$ cat config.mk
export PLATFORM = ihp-sg13g2
export DESIGN_NAME = mult_mnbit_seq_flat
export DESIGN_NICKNAME = d
export VERILOG_FILES = /design/src/rtl/mult_pkg.sv /design/src/rtl/mult_mnbit_seq_if.sv /design/src/rtl/rca_nbit.sv /design/src/rtl/mult_mnbit_seq.sv /design/src/flat_wrapper.sv
export SDC_FILE = /design/constraint.sdc
export NUM_CORES = 1
export LEC_CHECK = 0
export ABC_AREA = 1
export BUFFER_PORTS_ARGS = -buffer_cell sg13g2_buf_2
export CORE_UTILIZATION = 40
export DETAILED_ROUTE_END_ITERATION = 8
export HOLD_SLACK_MARGIN = 0.03
export SETUP_SLACK_MARGIN = 0.3
export SYNTH_ARGS = -nofsm -noshare
export SYNTH_HDL_FRONTEND = slang
export SYNTH_SLANG_ARGS = --single-unit
export TNS_END_PERCENT = 1
$ cat constraint.sdc
create_clock -name clk -period 1.4 [get_ports clk]
set_clock_uncertainty 0.2 [all_clocks]
set_input_delay 0.28 -clock clk [delete_from_list [all_inputs] [get_ports clk]]
set_output_delay 0.28 -clock clk [all_outputs]
set_load 0.05 [all_outputs]
$ cat src/rtl/mult_pkg.sv
// Shared types and helpers for the sequential shift-add multiplier.
package mult_pkg;

    typedef enum logic [1:0] {
        StIdle,
        StRun,
        StDone
    } state_e;

    // Counter width able to hold the values 0..n inclusive.
    function automatic int unsigned cnt_w(input int unsigned n);
        return $clog2(n + 1);
    endfunction

endpackage

$ cat src/rtl/mult_mnbit_seq_if.sv
// Start/done handshake and operand/result bus of the sequential multiplier.
interface mult_mnbit_seq_if #(
    parameter int unsigned M = 4,
    parameter int unsigned N = 4
);

    logic             start;
    logic             acc_en;
    logic [M-1:0]     a;
    logic [N-1:0]     b;
    logic             busy;
    logic             done;
    logic [M+N-1:0]   p;
    logic             ovf;

    modport master (
        output start, acc_en, a, b,
        input  busy, done, p, ovf
    );

    modport slave (
        input  start, acc_en, a, b,
        output busy, done, p, ovf
    );

endinterface

$ cat src/rtl/rca_nbit.sv
// N-bit ripple-carry adder; the carry is rippled inside one comb block.
module rca_nbit #(
    parameter int unsigned N = 4
) (
    input  logic [N-1:0] a_i,
    input  logic [N-1:0] b_i,
    input  logic         cin_i,
    output logic [N-1:0] sum_o,
    output logic         cout_o
);

    logic carry;

    always_comb begin
        carry = cin_i;
        sum_o = '0;
        for (int i = 0; i < int'(N); i++) begin
            sum_o[i] = a_i[i] ^ b_i[i] ^ carry;
            carry    = (a_i[i] & b_i[i]) | (carry & (a_i[i] ^ b_i[i]));
        end
        cout_o = carry;
    end

endmodule

$ cat src/rtl/mult_mnbit_seq.sv
// Sequential MxN unsigned shift-add multiplier, one multiplier bit per clock,
// with optional accumulate into the result register.
module mult_mnbit_seq
    import mult_pkg::*;
#(
    parameter int unsigned M = 4,
    parameter int unsigned N = 4
) (
    input  logic             clk,
    input  logic             rst,
    mult_mnbit_seq_if.slave  bus
);

    localparam int unsigned CW = cnt_w(N);
    localparam int unsigned W  = M + N;
    localparam logic [CW-1:0] CntLast = CW'(N - 1);

    state_e         state_q, state_d;
    logic [M-1:0]   mcand_q, mcand_d;
    logic           c_q, c_d;
    logic [M-1:0]   hi_q, hi_d;
    logic [N-1:0]   lo_q, lo_d;
    logic           acc_q, acc_d;
    logic [CW-1:0]  cnt_q, cnt_d;
    logic [W-1:0]   p_q, p_d;
    logic           ovf_q, ovf_d;
    logic           busy_q, busy_d;
    logic           done_q, done_d;

    logic [M-1:0]   pp_sum;
    logic           pp_co;
    logic [W-1:0]   acc_sum;
    logic           acc_co;
    logic           c_n;
    logic [M-1:0]   hi_n;

    rca_nbit #(.N(M)) u_pp_add (
        .a_i    (hi_q),
        .b_i    (mcand_q),
        .cin_i  (1'b0),
        .sum_o  (pp_sum),
        .cout_o (pp_co)
    );

    rca_nbit #(.N(W)) u_acc_add (
        .a_i    (p_q),
        .b_i    ({hi_q, lo_q}),
        .cin_i  (1'b0),
        .sum_o  (acc_sum),
        .cout_o (acc_co)
    );

    always_ff @(posedge clk or posedge rst) begin
        if (rst) begin
            state_q <= StIdle;
        end else begin
            state_q <= state_d;
        end
    end

    always_comb begin
        state_d = state_q;
        unique case (state_q)
            StIdle:  if (bus.start) state_d = StRun;
            StRun:   if (cnt_q == CntLast) state_d = StDone;
            StDone:  state_d = StIdle;
            default: state_d = StIdle;
        endcase
    end

    always_comb begin
        mcand_d = mcand_q;
        c_d     = c_q;
        hi_d    = hi_q;
        lo_d    = lo_q;
        acc_d   = acc_q;
        cnt_d   = cnt_q;
        p_d     = p_q;
        ovf_d   = ovf_q;
        done_d  = 1'b0;
        c_n     = c_q;
        hi_n    = hi_q;
        busy_d  = (state_d != StIdle);
        unique case (state_q)
            StIdle: begin
                if (bus.start) begin
                    mcand_d = bus.a;
                    c_d     = 1'b0;
                    hi_d    = '0;
                    lo_d    = bus.b;
                    acc_d   = bus.acc_en;
                    cnt_d   = '0;
                end
            end
            StRun: begin
                // Conditionally add the multiplicand, then shift {c, hi, lo} right.
                if (lo_q[0]) begin
                    c_n  = pp_co;
                    hi_n = pp_sum;
                end
                c_d   = 1'b0;
                hi_d  = {c_n, hi_n[M-1:1]};
                lo_d  = {hi_n[0], lo_q[N-1:1]};
                cnt_d = cnt_q + 1'b1;
            end
            StDone: begin
                p_d    = acc_q ? acc_sum : {hi_q, lo_q};
                ovf_d  = acc_q & acc_co;
                done_d = 1'b1;
            end
            default: ;
        endcase
    end

    always_ff @(posedge clk or posedge rst) begin
        if (rst) begin
            mcand_q <= '0;
            c_q     <= 1'b0;
            hi_q    <= '0;
            lo_q    <= '0;
            acc_q   <= 1'b0;
            cnt_q   <= '0;
            p_q     <= '0;
            ovf_q   <= 1'b0;
            busy_q  <= 1'b0;
            done_q  <= 1'b0;
        end else begin
            mcand_q <= mcand_d;
            c_q     <= c_d;
            hi_q    <= hi_d;
            lo_q    <= lo_d;
            acc_q   <= acc_d;
            cnt_q   <= cnt_d;
            p_q     <= p_d;
            ovf_q   <= ovf_d;
            busy_q  <= busy_d;
            done_q  <= done_d;
        end
    end

    assign bus.busy = busy_q;
    assign bus.done = done_q;
    assign bus.p    = p_q;
    assign bus.ovf  = ovf_q;

endmodule

$ cat src/flat_wrapper.sv
// flat-port wrapper written by rule: the top's interface ports become plain ports
module mult_mnbit_seq_flat import mult_pkg::*;
#(
    parameter int unsigned M = 4,
    parameter int unsigned N = 4
)
  (clk, rst, bus_start, bus_acc_en, bus_a, bus_b, bus_busy, bus_done, bus_p, bus_ovf);
  mult_mnbit_seq_if #(.M(M), .N(N)) bus_i ();
  input  logic clk;
  input  logic rst;
  input wire logic [$bits(bus_i.start)-1:0] bus_start;
  input wire logic [$bits(bus_i.acc_en)-1:0] bus_acc_en;
  input wire logic [$bits(bus_i.a)-1:0] bus_a;
  input wire logic [$bits(bus_i.b)-1:0] bus_b;
  output wire logic [$bits(bus_i.busy)-1:0] bus_busy;
  output wire logic [$bits(bus_i.done)-1:0] bus_done;
  output wire logic [$bits(bus_i.p)-1:0] bus_p;
  output wire logic [$bits(bus_i.ovf)-1:0] bus_ovf;
  assign bus_i.start = bus_start;
  assign bus_i.acc_en = bus_acc_en;
  assign bus_i.a = bus_a;
  assign bus_i.b = bus_b;
  assign bus_busy = bus_i.busy;
  assign bus_done = bus_i.done;
  assign bus_p = bus_i.p;
  assign bus_ovf = bus_i.ovf;
  mult_mnbit_seq #(.M(M), .N(N)) u_core (.clk(clk), .rst(rst), .bus(bus_i));
endmodule
After elaboration in Yosys (flattened, before gate mapping)
Index checks and enable logic that the tools add are counted.
{"block": "totals", "register_bits": 30, "output_inout_bits": 11, "inputBits": 12}
{"block": "classes", "n_reduce_logical": 5, "n_mux": 15, "n_addsub": 1, "bitwise": 55, "n_eq_ne": 4}
{"cell": "bitwise AND 1 bit", "count": 23}
{"cell": "XOR 1 bit", "count": 22}
{"cell": "one-hot mux 4 bit (2 select lines)", "count": 2}
{"cell": "2-to-1 mux 4 bit", "count": 3}
{"cell": "OR 1 bit", "count": 10}
{"cell": "2-to-1 mux 8 bit", "count": 1}
{"cell": "one-hot mux 3 bit (2 select lines)", "count": 1}
{"cell": "2-to-1 mux 2 bit", "count": 2}
{"cell": "one-hot mux 2 bit (2 select lines)", "count": 1}
{"cell": "AND reduction 2 bit", "count": 2}
{"cell": "nonzero test 2 bit", "count": 2}
{"cell": "adder 3 x 1 -> 3 bit, second input constant", "count": 1}
{"cell": "== test 3 x 2 -> 1 bit, second input constant", "count": 1}
{"cell": "2-to-1 mux 1 bit", "count": 3}
{"cell": "2-to-1 mux 3 bit", "count": 1}
{"cell": "== test 2 x 1 -> 1 bit, second input constant", "count": 1}
{"cell": "== test 2 bit, second input constant", "count": 1}
{"cell": "logical NOT 2 bit", "count": 1}
{"cell": "!= test 2 bit, second input constant", "count": 1}
{"cell": "one-hot mux 1 bit (2 select lines)", "count": 1}

Depth between registers and ports, before layout
{"block": "depth", "depth_word": 16, "mapped_depth": 16, "ltp_nobuf": 16}

Cells and area by module
A second synthesis with hierarchy kept.
{"block": "unflattened", "hier_cells": 217, "hier_area_um2": 3235.1}
{"module": "mult_mnbit_seq", "cells_per_inst": 149, "area_per_inst_um2": 2523.8, "n_inst": 1, "seq_area_each_um2": 1420.7}
{"module": "rca_nbit at u_core.u_acc_add", "cells_per_inst": 44, "area_per_inst_um2": 471.7, "n_inst": 1, "seq_area_each_um2": 0.0}
{"module": "rca_nbit at u_core.u_pp_add", "cells_per_inst": 24, "area_per_inst_um2": 239.5, "n_inst": 1, "seq_area_each_um2": 0.0}

Worst setup path after synthesis
Ideal clock, no wire load.
{"block": "synth_timing", "path_type": "reg-to-reg", "from": "reg u_core.p_q[0] (netlist: u_core.bus.p[0])", "to": "reg u_core.ovf_q (netlist: u_core.bus.ovf)", "arrival_time_ns": 1.191, "setup_time_ns": 0.118, "path_buffers": 0, "period_less_slack_ns": 1.509, "slack_ns": -0.109, "path_stages_with_launch": 17, "required_ns": 1.082, "path_cell_list": "dfrbpq_1 > nand2_2 > o21ai_1 > nand2_2 > nand2_2 > nand2_2 > nand2_2 > nand2_2 > nand2_2 > nand2_2 > nand2_2 > nand2_2 > nand2_2 > nand2_2 > nand2_2 > nand2_2 > nand2_2"}
{"block": "synth_via", "elab_chain_len": 16}
{"item": "from (decl)", "line": "mult_mnbit_seq.sv:25", "source": "logic [W-1:0] p_q, p_d;"}
{"item": "from (signal assigned)", "line": "mult_mnbit_seq.sv:134", "source": "p_q <= p_d;"}
{"item": "bitwise AND 1 bit (2 in series)", "line": "rca_nbit.sv:19", "source": "carry = (a_i[i] & b_i[i]) | (carry & (a_i[i] ^ b_i[i]));"}
{"item": "OR 1 bit", "line": "rca_nbit.sv:19"}
{"item": "bitwise AND 1 bit", "line": "rca_nbit.sv:19"}
{"item": "OR 1 bit", "line": "rca_nbit.sv:19"}
{"item": "bitwise AND 1 bit", "line": "rca_nbit.sv:19"}
{"item": "OR 1 bit", "line": "rca_nbit.sv:19"}
{"item": "bitwise AND 1 bit", "line": "rca_nbit.sv:19"}
{"item": "OR 1 bit", "line": "rca_nbit.sv:19"}
{"item": "bitwise AND 1 bit", "line": "rca_nbit.sv:19"}
{"item": "OR 1 bit", "line": "rca_nbit.sv:19"}
{"item": "bitwise AND 1 bit", "line": "rca_nbit.sv:19"}
{"item": "OR 1 bit", "line": "rca_nbit.sv:19"}
{"item": "bitwise AND 1 bit", "line": "rca_nbit.sv:19"}
{"item": "OR 1 bit", "line": "rca_nbit.sv:19"}
{"item": "bitwise AND 1 bit", "line": "mult_mnbit_seq.sv:108", "source": "ovf_d = acc_q & acc_co;"}
{"item": "to (signal assigned)", "line": "mult_mnbit_seq.sv:135", "source": "ovf_q <= ovf_d;"}
{"item": "to (decl)", "line": "mult_mnbit_seq.sv:26", "source": "logic ovf_q, ovf_d;"}
No other way between the ends.
A chain may end at the register's enable or synchronous reset.

Worst setup path in the final report
{"block": "layout_timing", "from": "reg u_core.p_q[0] (netlist: u_core.bus.p[0])", "to": "reg u_core.p_q[1] (netlist: u_core.bus.p[1])"}
{"block": "layout_via", "elab_chain_len": 3}
{"item": "bitwise AND 1 bit", "line": "rca_nbit.sv:19"}
{"item": "XOR 1 bit", "line": "rca_nbit.sv:18", "source": "sum_o[i] = a_i[i] ^ b_i[i] ^ carry;"}
{"item": "2-to-1 mux 8 bit", "line": "mult_mnbit_seq.sv:107", "source": "p_d = acc_q ? acc_sum : {hi_q, lo_q};"}
No other way between the ends.

==> results.ini <==
[drt]
route.metal4.wl_um = 131
via_per_inst = 5.23
drtIter0Drc = 51
dr_total_vias = 1427
wl_metal3_um = 2270
wl_per_cell_um = 19.2
drc_errors = 0
antenna_left = 0
top_layer_used = Metal4
finalWirelength_um = 5240
dr.pass1.iters = 4
wl_metal2_um = 2830

[place]
hpwl_um = 3380
dp.cells = 209
placed_cell_area_mm2 = 0.00306
place.gp.congestion = 0.483
dp_slack_ns = 0.00817
io_buffers = 22

[worst_setup_path]
start_kind = flip-flop
cp.arrival_ns = 1.31
cp_data_required_time_ns = 1.29
crit_top_cell = buf_1
timing.critical_path.to = u_core.bus.p[1]$_DFFE_PP0P_
crit_path_max_incr_delay_ns = 0.19
crit_slowest_cell = dfrbpq_2
crit_type = reg -> reg
reg2reg_slack_ns = -0.01
r2r-end = u_core.bus.p[1]$_DFFE_PP0P_
cp_cell_sequence = nand2_2, buf_1, buf_1, buf_1, buf_2, buf_2, buf_1, buf_1, buf_1, buf_1, buf_1, xnor2_1, o21ai_1
end_kind = flip-flop
reg2regPathDepth = 13
reg2reg_from = u_core.bus.p[0]$_DFFE_PP0P_
crit_fanout = 2
cp-startpoint = u_core.bus.p[0]$_DFFE_PP0P_

[cells_and_area]
antenna_cells = 0
area_delta_synth_final_pct = 33.8
fillers = 364
regArea_mm2 = 0.00143
layout_commonest_cell = buf_1
fin_area_mm2 = 0.00367
final_cells = 273
layout.nets = 280
final_cell_mix = 59 x buf_1, 24 x dfrbpq_1, 23 x nand2_1
drive_gt1_share_pct = 22.7
multi_input_area_mm2 = 0.00122

[pwr]
ir_worst_vdd_mv = 8.15
fin_total_pwr_mw = 4.09
p_leak_nw = 200
power_density_mw_per_mm2 = 1120

[yosys]
syn-num-nets = 185
yosys_warnings = 1
synth_area_mm2 = 0.00274
avgSynthCellArea_um2 = 15.8
yosysUniqueCellTypes = 18
seq_area_frac_synth_pct = 51.9
synth_seq_cells = 29
synthCells = 173

[timing]
finalSetupViolCount = 2
slew_headroom_pct = 90.7
setup_ws_ns = -0.0139
slew_violations = 0
fin_setup_tns_ns = -0.0205
tightestPinTransition_ns = 0.234
rsz0062_at_grt = true
max_freq_mhz = 707
drv_fanout = 0
finalCriticalPeriod_ns = 1.41
finalCritPeriodShare_pct = 101
hold_violations = 0

[clocking]
cts_buffers = 9
clkLatencyLatePin_ns = 0.22
clockBufferDepth = 2
cts_tree = done
htreeDepth = 3
worst_setup_hold_path_clk_slew_ns = 0.04
root_buffer = buf_4
cts_sinks = 29

[floorplan]
die_area_mm2 = 0.0139
die_w_um = 118
core_area_mm2 = 0.00652
ios = 23
taps = 0
fp.dieH_um = 118
start_util_pct = 42.0
num_rows = 21

[grt]
grt_pass1_vias = 1409
antenna_found_initial = 0
grt_overflow = 0
grt_first_pass_wirelength_um = 8450
grt_max_degree = 9
grt_use_total_pct = 5.56

[status]
outcome = complete, but fails checks
violations = setup timing

[worst_hold_path]
worst_hold_path_type = in -> reg

[job]
cap_violations = 0

[repair_timing]
item,in CTS,in global routing
resized for setup,1,16
endpoints found under the hold margin,2,0
setup buffers,46,0
pin swaps,2,1
endpoints found under the setup margin,18,29
cloned,0,0
hold buffers,2,0
[routing by layer]
metal	vias up	global-route usage (%)
Metal1	787	-
Metal2	599	14.0
Metal3	41	8.87
Metal4	0	0.0343
Metal5	-	0
[Yosys cell counts]
| cell | instances | area, um^2 |
|---|---|---|
| inv_1 | 19 | 103 |
| buf_1 | 1 | 7.26 |
| nand2_2 | 15 | 163 |
| nor2_1 | 17 | 123 |
| o21ai_1 | 22 | 200 |
| a22oi_1 | 8 | 86.8 |
| nor2b_1 | 1 | 9.07 |
| mux2_1 | 3 | 54.4 |
| nor2_2 | 1 | 10.9 |
| xnor2_1 | 5 | 72.6 |
| nand3_1 | 3 | 27.2 |
| nand2_1 | 23 | 167 |
| nand2b_1 | 1 | 9.07 |
| a21o_1 | 1 | 12.7 |
| a21oi_1 | 6 | 54.4 |
| nor3_1 | 8 | 72.6 |
| xor2_1 | 10 | 145 |
| dfrbpq_1 | 29 | 1420 |
[through the flow]
stage,utilization [%],hold WS (ns)
floorplan,-,0.0587
detailed placement,46.9,0.0812
global route,56.3,0.0349
CTS,55.2,0.0411
global placement,46.9,0.0697
finish,56.3,0.0515
[how the worst min path moves through the flow]
stage | start | end | slack [ns] | cells after the start
after floorplan | u_core.cnt_q[2]$_DFFE_PP0P_ | u_core.state_q[1]$_DFF_PP0_ | 0.06 | 1
after global placement | u_core.cnt_q[2]$_DFFE_PP0P_ | u_core.state_q[1]$_DFF_PP0_ | 0.07 | 1
after detailed placement | u_core.cnt_q[2]$_DFFE_PP0P_ | u_core.state_q[1]$_DFF_PP0_ | 0.08 | 1
after CTS | bus_a[0] | u_core.mcand_q[0]$_DFFE_PP0P_ | 0.04 | 2
after global routing | bus_a[0] | u_core.mcand_q[0]$_DFFE_PP0P_ | 0.03 | 2
final | bus_a[0] | u_core.mcand_q[0]$_DFFE_PP0P_ | 0.05 | 2
[critical path: cells and delay by family, from the launching register on]
| family | cells | cell delay (ns) |
|---|---|---|
| buf+inv | 10 | 0.66 |
| xor+xnor | 1 | 0.10 |
| simple gates | 1 | 0.05 |
| flops | 1 | 0.19 |
| compound gates | 1 | 0.08 |
[registers in the layout, indices dropped and copies added, names as in the netlist]
register         count
u_core.acc_q         1
u_core.cnt_q         3
u_core.bus.p         8
u_core.bus.ovf       1
u_core.hi_q          4
u_core.state_q       2
u_core.lo_q          4
u_core.mcand_q       4
u_core.bus.done      1
u_core.bus.busy      1
[report_power, final]
group          switching, mW  internal (mW)
logic                  0.978          0.797
registers              0.197           1.64
clock network          0.210          0.273
[logic make-up after synthesis]
group           Yosys count  synth area share (%)
simple gates             69                  21.3
compound gates           37                  12.9
flops                    29                  51.9
buf+inv                  20                  4.04
xor+xnor                 15                  7.95
mux                       3                  1.99
[layout make-up]
type / instances / share of cell area (%)
clock buffers: 13 / 4.35
clock inverters: 3 / 0.445
inverters: 19 / 2.87
multi-input cells: 124 / 33.3
flip-flops and latches: 29 / 39.0
repair buffers: 85 / 20.1
Note: power is estimated with default switching activity, not from simulation.
